==> src/rtl/alert_ping_sched.sv <==
// Round-robin ping scheduler for alert channels: waits a period, pings one enabled
// channel, and waits for its ack or a timeout before moving on.
module alert_ping_sched #(
  parameter int NumAlerts = 4,
  parameter int CntW      = 16,
  localparam int SelW     = (NumAlerts > 1) ? $clog2(NumAlerts) : 1
) (
  input  logic                 clk_i,
  input  logic                 rst_ni,
  input  logic                 en_i,
  input  logic [NumAlerts-1:0] alert_en_i,
  input  logic [CntW-1:0]      period_i,
  input  logic [CntW-1:0]      timeout_i,
  output logic [NumAlerts-1:0] ping_req_o,
  input  logic [NumAlerts-1:0] ping_ok_i,
  output logic                 ping_done_o,
  output logic [NumAlerts-1:0] ping_fail_o,
  output logic                 busy_o,
  output logic [SelW-1:0]      sel_o
);

  typedef enum logic [1:0] {
    StIdle = 2'b00,
    StWait = 2'b01,
    StPing = 2'b10
  } state_e;

  state_e                state_q, state_d;
  logic [CntW-1:0]       cnt_q, cnt_d;
  logic [SelW-1:0]       ptr_q, ptr_d;
  logic [SelW-1:0]       sel_q, sel_d;
  logic                  done_q, done_d;
  logic [NumAlerts-1:0]  fail_q, fail_d;

  logic                  run_c;
  logic                  found_c;
  logic [SelW:0]         sum_c;
  logic [SelW-1:0]       pick_c;
  logic [SelW-1:0]       sel_next_c;

  assign run_c      = en_i && (|alert_en_i);
  assign sel_next_c = (sel_q == SelW'(NumAlerts - 1)) ? '0 : sel_q + SelW'(1);

  // First enabled channel at or after ptr, wrapping around the bank.
  always_comb begin
    found_c = 1'b0;
    sum_c   = '0;
    pick_c  = ptr_q;
    for (int i = 0; i < NumAlerts; i++) begin
      sum_c = {1'b0, ptr_q} + (SelW+1)'(i);
      if (sum_c >= (SelW+1)'(NumAlerts)) sum_c = sum_c - (SelW+1)'(NumAlerts);
      if (!found_c && alert_en_i[sum_c[SelW-1:0]]) begin
        found_c = 1'b1;
        pick_c  = sum_c[SelW-1:0];
      end
    end
  end

  always_comb begin
    state_d = state_q;
    cnt_d   = cnt_q;
    ptr_d   = ptr_q;
    sel_d   = sel_q;
    done_d  = 1'b0;
    fail_d  = '0;
    case (state_q)
      StIdle: begin
        if (run_c) begin
          cnt_d   = period_i;
          state_d = StWait;
        end
      end
      StWait: begin
        if (!run_c) begin
          state_d = StIdle;
        end else if (cnt_q != '0) begin
          cnt_d = cnt_q - CntW'(1);
        end else begin
          sel_d   = pick_c;
          cnt_d   = timeout_i;
          state_d = StPing;
        end
      end
      StPing: begin
        if (!run_c) begin
          state_d = StIdle;
        end else if (!alert_en_i[sel_q]) begin
          ptr_d   = sel_next_c;
          cnt_d   = period_i;
          state_d = StWait;
        end else if (ping_ok_i[sel_q]) begin
          // Ack takes priority over a timeout landing in the same cycle.
          done_d  = 1'b1;
          ptr_d   = sel_next_c;
          cnt_d   = period_i;
          state_d = StWait;
        end else if (cnt_q == '0) begin
          fail_d[sel_q] = 1'b1;
          ptr_d   = sel_next_c;
          cnt_d   = period_i;
          state_d = StWait;
        end else begin
          cnt_d = cnt_q - CntW'(1);
        end
      end
      default: begin
        state_d = StIdle;
        cnt_d   = '0;
      end
    endcase
  end

  always_ff @(posedge clk_i or negedge rst_ni) begin
    if (!rst_ni) begin
      state_q <= StIdle;
      cnt_q   <= '0;
      ptr_q   <= '0;
      sel_q   <= '0;
      done_q  <= 1'b0;
      fail_q  <= '0;
    end else begin
      state_q <= state_d;
      cnt_q   <= cnt_d;
      ptr_q   <= ptr_d;
      sel_q   <= sel_d;
      done_q  <= done_d;
      fail_q  <= fail_d;
    end
  end

  always_comb begin
    ping_req_o = '0;
    if (state_q == StPing) ping_req_o[sel_q] = 1'b1;
  end

  assign ping_done_o = done_q;
  assign ping_fail_o = fail_q;
  assign busy_o      = (state_q == StWait) || (state_q == StPing);
  assign sel_o       = sel_q;

endmodule
==> config.mk <==
export PLATFORM = ihp-sg13g2
export DESIGN_NAME = alert_ping_sched
export DESIGN_NICKNAME = d
export VERILOG_FILES = /design/src/rtl/alert_ping_sched.sv
export SDC_FILE = /design/constraint.sdc
export NUM_CORES = 1
export LEC_CHECK = 0
export ABC_AREA = 1
export ABC_CLOCK_PERIOD_IN_PS = 2700
export BUFFER_PORTS_ARGS = -buffer_cell sg13g2_buf_2
export CORE_MARGIN = 22
export CORE_UTILIZATION = 40
export DETAILED_ROUTE_END_ITERATION = 8
export GPL_TIMING_DRIVEN = 0
export SLEW_MARGIN = 10
export SYNTH_ARGS = -nofsm -noshare
export SYNTH_HDL_FRONTEND = slang
export SYNTH_SLANG_ARGS = --single-unit
==> constraint.sdc <==
create_clock -name clk_i -period 2.7 [get_ports clk_i]
set_input_delay 0.135 -clock clk_i [delete_from_list [all_inputs] [get_ports clk_i]]
set_output_delay 0.135 -clock clk_i [all_outputs]
set_load 0.02 [all_outputs]
==> impl_metrics.tcl, run 1 <==
set metrics [dict create \
    drt-initial-drc-count 108 \
    path_clk_slew_ps 50 \
    maxSlewViolCount 0 \
    metal3_length_um 4435 \
    slowest_delay_ps 270 \
    ys_top_cells_by_count "nand2_1, nor2_1, a21oi_1" \
    worstSetupStartpoint "cnt_q[0]$_DFFE_PN0P_" \
    post-route-period-util 0.9147 \
    hpwl_um 8232 \
    fmax_mhz 404.9 \
    min_period_ps 2470 \
    fin_hold_ws_ps 141.5 \
    fill_cells 637 \
    grt_max_degree 9 \
    cp.required_ps 2790 \
    io_buffer_count 54 \
    syn_area_um2 3968 \
    whs_path_depth 3 \
    maxSlewHeadroom 0.8740 \
    layout-drive-gt1-share 0.1770 \
    hold_buffers 0 \
    worst_setup_path_start_kind "register" \
    final.setup.tns_ps 0 \
    utilization 0.4781 \
    p_seq_frac 0.475 \
    drcViolationCount 0 \
    skew_ps 7.802 \
    core.rowCount 26 \
    yosysTopAreaCell "dfrbpq_1" \
    cp_top_family "simple AND/OR/NAND/NOR gates" \
    tap_cells 0 \
    routed_via_density 5.852 \
    synth_nets 383 \
    synth_top_cell_area_share 0.3333 \
    power_density_nw_per_um2 372.4 \
    die_w_um 143.6 \
    floorplan.core_area_um2 9765 \
    synth_area_leaders "dfrbpq_1, nand2_1, a21oi_1, nor2_1, o21ai_1" \
    hold_viol 0 \
    worst_pin_slew_ps 316.0 \
    min-delay-start "en_i" \
    wl_per_cell_um 24.40 \
    status "complete, no violations" \
    power.internal_w 0.001099 \
    antenna_found_initial 0 \
    cts_tree "done" \
    max-cap-violations 0 \
    yosysMostFrequentCell "nand2_1" \
    area_growth_syn_to_layout_pct 17.65 \
    crit_path_end_kind "register" \
    critical_path_class "reg -> reg" \
    initial_core_util 0.4064 \
    arrival_ps 2560 \
    avgSynthCellArea_um2 11.67 \
    numCtsBuffers 5 \
    metal2_length_um 5238 \
    ys_warn_count 1 \
    die_height_um 143.6 \
    place_congestion 0.5055 \
    slowest_stage "nand4_1" \
    first_pass_iters 4 \
    cp_num_cells 14 \
    cpMostUsedCell "nor3_2" \
    hold_path_class "in -> reg" \
    setup-violations-final 0 \
    syn_inst 340 \
    reg2regPathDepth 14 \
    path_buf_inv 2 \
    vias 2446 \
    ys_seq_area_frac 0.3333 \
    r2r-start "cnt_q[0]$_DFFE_PN0P_" \
    clock_latency_ps 200 \
    insertedDiodeCount 0 \
    clockBufferDepth 2 \
    cts.sinks 27 \
    drt.antenna.violating_nets 0 \
    grt_remaining_overflow 0 \
    nets 462 \
    drv_fanout 0 \
    synthDistinctLibCells 23 \
    h-tree-depth 2 \
    ios 55 \
    synth_ff_type "dfrbpq_1" \
    p_sw_w 0.0006396 \
    grt_util_all_layers 0.06928 \
    grt_pass1_wl_um 15570 \
    cp_max_fo 8 \
    clock-root-buffer "buf_4" \
    comb_power_share 0.432 \
    drt-total-wl_um 10200 \
    ir_drop_uv 2994 \
    wl_metal4_um 528 \
    die_area_um2 20620 \
    synth-seq-cells 27 \
    p_sw_frac 0.3679 \
    power_frac_clock 0.094 \
    path_cells "nor2_2, nand4_1, nor3_2, nand4_1, nor3_2, nand3_1, nor3_2, buf_8, buf_1, nor3_1, nor2b_1, nand2_1, nor2b_1, nor2b_2" \
    grt_pass1_vias 2481 \
    leakagePower_nw 331.9 \
    rsz0062_at_grt "false" \
]
[cell type report]
| cell class | count | area [µm²] | share of cell area |
|---|---|---|---|
| Multi-Input combinational cell | 267 | 2359 | 0.5052 |
| Clock buffer | 5 | 72.58 | 0.01555 |
| Inverter | 37 | 201.4 | 0.04314 |
| Sequential cell | 27 | 1323 | 0.2833 |
| Timing Repair Buffer | 72 | 622.3 | 0.1333 |
| Buffer | 9 | 85.28 | 0.01827 |
| Clock inverter | 1 | 5.443 | 0.001166 |
[placed cells by master (no fill, tap or decap), types with 13 or more instances in the layout]
master,instances
inv_1,38
nand3_1,20
o21ai_1,23
buf_2,57
buf_1,23
nor2_1,43
nand2_1,66
nor2b_1,13
dfrbpq_1,27
a21oi_1,41
[worst reg2reg max path, stage by stage, from the launching register on]
cell and delay (ps):
dfrbpq_1 220, nor2_2 110, nand4_1 270, nor3_2 160, nand4_1 240, nor3_2 190, nand3_1 270, nor3_2 230
buf_8 140, buf_1 190, nor3_1 80, nor2b_1 70, nand2_1 70, nor2b_1 90, nor2b_2 40
[routing by layer]
layer   GRT usage  vias up  part of all wire
Metal5          0        -                 0
Metal4   0.003968        0             0.052
Metal3     0.1113       73              0.43
Metal2     0.1695     1094              0.51
Metal1          -     1279                 -
[registers in the layout, indices dropped and copies added (netlist names)]
register,cells
sel_o,2
state_q,2
ptr_q,2
cnt_q,16
ping_fail_o,4
ping_done_o,1
[per-stage QoR]
| step | cells | total power, W | area (µm²) | setup slack [ps] |
|---|---|---|---|---|
| 2_1_floorplan | 340 | 0.001350 | 3968 | 938.2 |
| 3_3_place_gp | 394 | 0.001520 | 4458 | 488.4 |
| 3_5_place_dp | 411 | 0.001571 | 4581 | 249.6 |
| 4_1_cts | 417 | 0.001740 | 4659 | 224.5 |
| 5_1_grt | 418 | 0.001854 | 4668 | 10.52 |
| 6_report | 418 | 0.001739 | 4668 | 230.2 |
[power by group through the flow]
| stage | registers, W | clock network [W] | logic, W |
|---|---|---|---|
| 2_1_floorplan | 0.000808 | 0 | 0.000543 |
| 3_5_place_dp | 0.000832 | 0 | 0.000739 |
| 5_1_grt | 0.000840 | 0.000181 | 0.000832 |
| 4_1_cts | 0.000826 | 0.000169 | 0.000744 |
| 3_3_place_gp | 0.000827 | 0 | 0.000693 |
| 6_report | 0.000825 | 0.000163 | 0.000750 |
[cells by family after synthesis]
logic type	synth area share
buf+inv	0.07225
flops	0.3333
xor+xnor	0.04390
simple gates	0.3887
compound gates	0.1618
[path summary, 6_finish.rpt]
path,to,slack (ps)
min in group asynchronous,state_q[0]$_DFFE_PN0P_,410
worst min register to register,cnt_q[4]$_DFFE_PN0P_,310
max in group asynchronous,cnt_q[0]$_DFFE_PN0P_,2160
worst max-delay path,cnt_q[0]$_DFFE_PN0P_,230
worst max register to register,cnt_q[0]$_DFFE_PN0P_,230
worst min-delay path,state_q[0]$_DFFE_PN0P_,140
[timing repair]
action / in CTS / in global routing
setup buffers: 0 / 1
setup endpoints to repair: 0 / 4
resized for setup: 0 / 0
No activity file was read; power rests on OpenSTA's default activity.
==> run 2: changes to the inputs <==
- CORE_UTILIZATION: 40 -> 45
- PLACE_DENSITY: unset -> 0.65
- SLEW_MARGIN: 10 -> 20
==> impl_metrics.tcl, run 2 (same netlist as run 1, synthesis figures left out) <==
set metrics [dict create \
    comb_power_share 0.427 \
    crit_path_end_kind "register" \
    core.rowCount 24 \
    multi_input_comb_area_um2 2359 \
    path_buf_inv 1 \
    clock-root-buffer "buf_4" \
    ir_drop_uv 10750 \
    p_sw_frac 0.3616 \
    largest_register "cnt_q" \
    worst_pin_slew_ps 264.1 \
    utilization 0.5489 \
    postCtsResizedCells 0 \
    first_pass_iters 4 \
    cp_max_fo 8 \
    largest_reg_flops 16 \
    clockBufferDepth 2 \
    max-cap-violations 0 \
    hpwl_um 7950 \
    tap_cells 0 \
    slowest_stage "nand4_1" \
    grt_remaining_overflow 0 \
    place_ws_ps 298.6 \
    path_clk_slew_ps 60 \
    initial_core_util 0.4673 \
    drv_fanout 0 \
    wl_per_cell_um 23.55 \
    final.setup.tns_ps 0 \
    vias 2429 \
    worstSetupStartpoint "cnt_q[0]$_DFFE_PN0P_" \
    power.internal_w 0.001098 \
    min-delay-start "en_i" \
    grt_pass1_vias 2399 \
    r2r-start "cnt_q[0]$_DFFE_PN0P_" \
    power_frac_clock 0.094 \
    nets 461 \
    layout-drive-gt1-share 0.1775 \
    die_area_um2 19020 \
    holdPathEnd "state_q[0]$_DFFE_PN0P_" \
    io_buffer_count 54 \
    worst_setup_path_start_kind "register" \
    fill_cells 539 \
    status "complete, no violations" \
    leakagePower_nw 251.5 \
    min_period_ps 2455 \
    area_growth_syn_to_layout_pct 17.47 \
    layout_commonest_cell "nand2_1" \
    rrSetupSlack_ps 250 \
    cp.required_ps 2780 \
    h-tree-depth 2 \
    hold_path_class "in -> reg" \
    grt_util_all_layers 0.07051 \
    skew_ps 8.670 \
    hold_viol 0 \
    post-route-period-util 0.9092 \
    ios 55 \
    maxSlewViolCount 0 \
    floorplan.core_area_um2 8491 \
    wl_metal4_um 533 \
    cts_tree "done" \
    drt.antenna.violating_nets 0 \
    routed_via_density 5.825 \
    power_density_nw_per_um2 369.2 \
    fmax_mhz 407.4 \
    rsz0062_at_grt "false" \
    insertedDiodeCount 0 \
    p_sw_w 0.0006223 \
    drt-initial-drc-count 83 \
    die_height_um 137.9 \
    clock_latency_ps 200 \
    metal2_length_um 4872 \
    path_cells "nor2_2, nand4_1, nor3_2, nand4_1, nor3_2, nand3_1, nor3_2, nor2_2, buf_1, nor2_2, nand2_1, nand2_1, nor2_1, nor2_2" \
    final_cell_mix "nand2_1, buf_2, nor2_1, a21oi_1, inv_1" \
    maxSlewHeadroom 0.8947 \
    setup-violations-final 0 \
    fin_ws_ps 245.3 \
    metal3_length_um 4416 \
    regArea_um2 1323 \
    reg2regPathDepth 14 \
    slowest_delay_ps 260 \
    drcViolationCount 0 \
    grt_pass1_wl_um 15210 \
    grt_max_degree 9 \
    p_seq_frac 0.479 \
    cts.sinks 27 \
    die_w_um 137.9 \
    drt-total-wl_um 9821 \
    cpMostUsedCell "nor2_2" \
    place_congestion 0.5035 \
    whs_path_depth 3 \
    numCtsBuffers 5 \
    antenna_found_initial 0 \
    critical_path_class "reg -> reg" \
    r2r-end "cnt_q[6]$_DFFE_PN0P_" \
    arrival_ps 2540 \
    cp_top_family "simple AND/OR/NAND/NOR gates" \
]
run 2: changes by cell type in the layout (fill, tap and decap cells not counted):
cell,change
buf_1,-1
run 2: power by group through the flow:
stage	logic (W)	clock network [W]	registers (W)
global route	0.000830	0.000183	0.000837
detailed placement	0.000728	0	0.000831
CTS	0.000731	0.000167	0.000824
finish	0.000735	0.000162	0.000824
floorplan	0.000543	0	0.000808
global placement	0.000694	0	0.000830
run 2: timing repair:
item,4_1_cts,5_1_grt
endpoints found under the setup margin,0,3
setup buffers,0,1
hold buffers,0,0
run 2: final cells by class:
cell class,instances,share of cell area
inverters,37,0.04321
plain buffers,9,0.01830
repair buffers,71,0.1320
clock buffers,5,0.01557
flip-flops and latches,27,0.2838
clock inverters,1,0.001168
multi-input cells,267,0.5060
run 2: metal layers:
layer,part of all wire,GRT usage
Metal4,0.054,0.0007301
Metal3,0.45,0.1155
Metal2,0.50,0.1728
Metal5,0,0
run 2: how the worst max path moves through the flow:
stage,slack (ps),endpoint,depth (start not counted)
after CTS,260,ping_fail_o[1]$_DFF_PN0_,11
after global placement,490,cnt_q[1]$_DFFE_PN0P_,13
final,250,cnt_q[6]$_DFFE_PN0P_,14
after global routing,30,cnt_q[2]$_DFFE_PN0P_,13
after floorplan,940,cnt_q[0]$_DFFE_PN0P_,12
after detailed placement,300,ping_fail_o[1]$_DFF_PN0_,11
run 2: worst min-delay path, cell delays in order:
cell and delay (ps):
buf_2 70, nand3_1 50, a21oi_1 60
run 2: through the flow:
stage                     area (µm²)  hold WS, ps  power, W  std cells
final                           4661        135.9  0.001721        417
after global routing            4661        123.7  0.001850        417
after CTS                       4652        127.7  0.001723        416
after detailed placement        4574        295.0  0.001559        410
after global placement          4458        291.4  0.001523        394
after floorplan                 3968        232.0  0.001350        340
==> run 3: changes to the inputs <==
- RECOVER_POWER: unset -> 50
==> impl_metrics.tcl, run 3 (same netlist as run 1, synthesis figures left out) <==
set metrics [dict create \
    dp.cells 410 \
    fill_cells 537 \
    die_height_um 137.9 \
    core.rowCount 24 \
    nets 461 \
    clockBufferDepth 2 \
    hold_path_class "in -> reg" \
    tap_cells 0 \
    hpwl_um 7950 \
    status "complete, no violations" \
    floorplan.core_area_um2 8491 \
    max-cap-violations 0 \
    fmax_mhz 402.8 \
    fin_hold_ws_ps 136.1 \
    h-tree-depth 2 \
    grt_pass1_wl_um 15210 \
    drt.antenna.violating_nets 0 \
    worst_pin_slew_ps 260.9 \
    final_cell_mix "nand2_1, buf_2, nor2_1, a21oi_1, inv_1" \
    largest_register "cnt_q" \
    initial_core_util 0.4673 \
    cts_tree "done" \
    grt_util_all_layers 0.07051 \
    hold_viol 0 \
    maxSlewHeadroom 0.8959 \
    cts.sinks 27 \
    grt_max_degree 9 \
    die_area_um2 19020 \
    worst_setup_path_start_kind "register" \
    drv_fanout 0 \
    grt_pass1_vias 2399 \
    vias 2421 \
    layout_commonest_cell "nand2_1" \
    setup-violations-final 0 \
    area_growth_syn_to_layout_pct 17.15 \
    final.setup.tns_ps 0 \
    io_buffer_count 54 \
    rsz0062_at_grt "false" \
    cp_max_fo 8 \
    wl_per_cell_um 23.54 \
    postCtsResizedCells 0 \
    layout-drive-gt1-share 0.1607 \
    path_clk_slew_ps 60 \
    instances_no_fill 417 \
    post-route-period-util 0.9195 \
    grt_remaining_overflow 0 \
    ios 55 \
    first_pass_iters 4 \
    place_congestion 0.5035 \
    power_density_nw_per_um2 370.2 \
    maxSlewViolCount 0 \
    ir_drop_uv 10790 \
    insertedDiodeCount 0 \
    drcViolationCount 0 \
    drt-initial-drc-count 83 \
    die_w_um 137.9 \
    clock_latency_ps 200 \
    utilization 0.5474 \
    clock-root-buffer "buf_4" \
    critical_path_class "reg -> reg" \
    numCtsBuffers 5 \
    min_period_ps 2483 \
    skew_ps 8.620 \
    drt-total-wl_um 9816 \
    arrival_ps 2560 \
    crit_path_end_kind "register" \
    routed_via_density 5.806 \
    leakagePower_nw 252.5 \
    antenna_found_initial 0 \
    cp.required_ps 2780 \
    largest_reg_flops 16 \
]
## run 3: changes by cell type in the layout (fill, tap and decap cells not counted)
| cell | before | now |
|---|---|---|
| buf_1 | 22 | 29 |
| buf_2 | 57 | 50 |
## run 3: cell type report
type	instances	area [µm²]	area share
repair buffers	71	602.4	0.1296
flip-flops and latches	27	1323	0.2845
plain buffers	9	85.28	0.01835
inverters	37	201.4	0.04333
clock inverters	1	5.443	0.001171
clock buffers	5	72.58	0.01561
multi-input cells	267	2359	0.5074
## run 3: timing repair
item                                   in CTS  in global routing
setup endpoints to repair                   0                  3
endpoints found under the hold margin       0                  0
hold buffers                                0                  0
setup buffers                               0                  1
## run 3: worst paths after layout
check | from | slack, ps | cells past startpoint | end
setup / recovery | cnt_q[0]$_DFFE_PN0P_ | 220 | 14 | cnt_q[6]$_DFFE_PN0P_
hold / removal | en_i | 140 | 3 | state_q[0]$_DFFE_PN0P_
setup reg to reg | cnt_q[0]$_DFFE_PN0P_ | 220 | 14 | cnt_q[6]$_DFFE_PN0P_
hold reg to reg | cnt_q[4]$_DFFE_PN0P_ | 310 | 2 | cnt_q[4]$_DFFE_PN0P_
max in group asynchronous | rst_ni | 1780 | 4 | ping_fail_o[0]$_DFF_PN0_
min in group asynchronous | rst_ni | 300 | 2 | cnt_q[2]$_DFFE_PN0P_
## run 3: metal layers
| layer | global-route usage | share of wire | wire (µm) |
|---|---|---|---|
| Metal2 | 0.1728 | 0.50 | 4940 |
| Metal3 | 0.1155 | 0.45 | 4465 |
| Metal4 | 0.0007301 | 0.042 | 410 |
| Metal5 | 0 | 0 | 0 |
## run 3: worst max-delay path, stage by stage (launching register included)
cell,delay [ps]
dfrbpq_1,230
nor2_2,110
nand4_1,240
nor3_2,140
nand4_1,270
nor3_2,190
nand3_1,260
nor3_2,220
nor2_2,110
buf_1,190
nor2_2,170
nand2_1,80
nand2_1,40
nor2_1,40
nor2_2,40
## run 3: power by group
| group | switching (W) | total (W) | internal [W] |
|---|---|---|---|
| Combinational | 0.000437 | 0.000734 | 0.000297 |
| Clock | 0.0000923 | 0.000162 | 0.0000699 |
| Sequential | 0.0000939 | 0.000824 | 0.000730 |
## run 3: through the flow
step                      total power [W]  worst slack (ps)  instance area (µm²)
after floorplan                  0.001350             938.2                 3968
after global placement           0.001523             488.6                 4458
after detailed placement         0.001559             298.6                 4574
final                            0.001721             217.3                 4648
after CTS                        0.001723             263.7                 4652
after global routing             0.001849             26.80                 4648
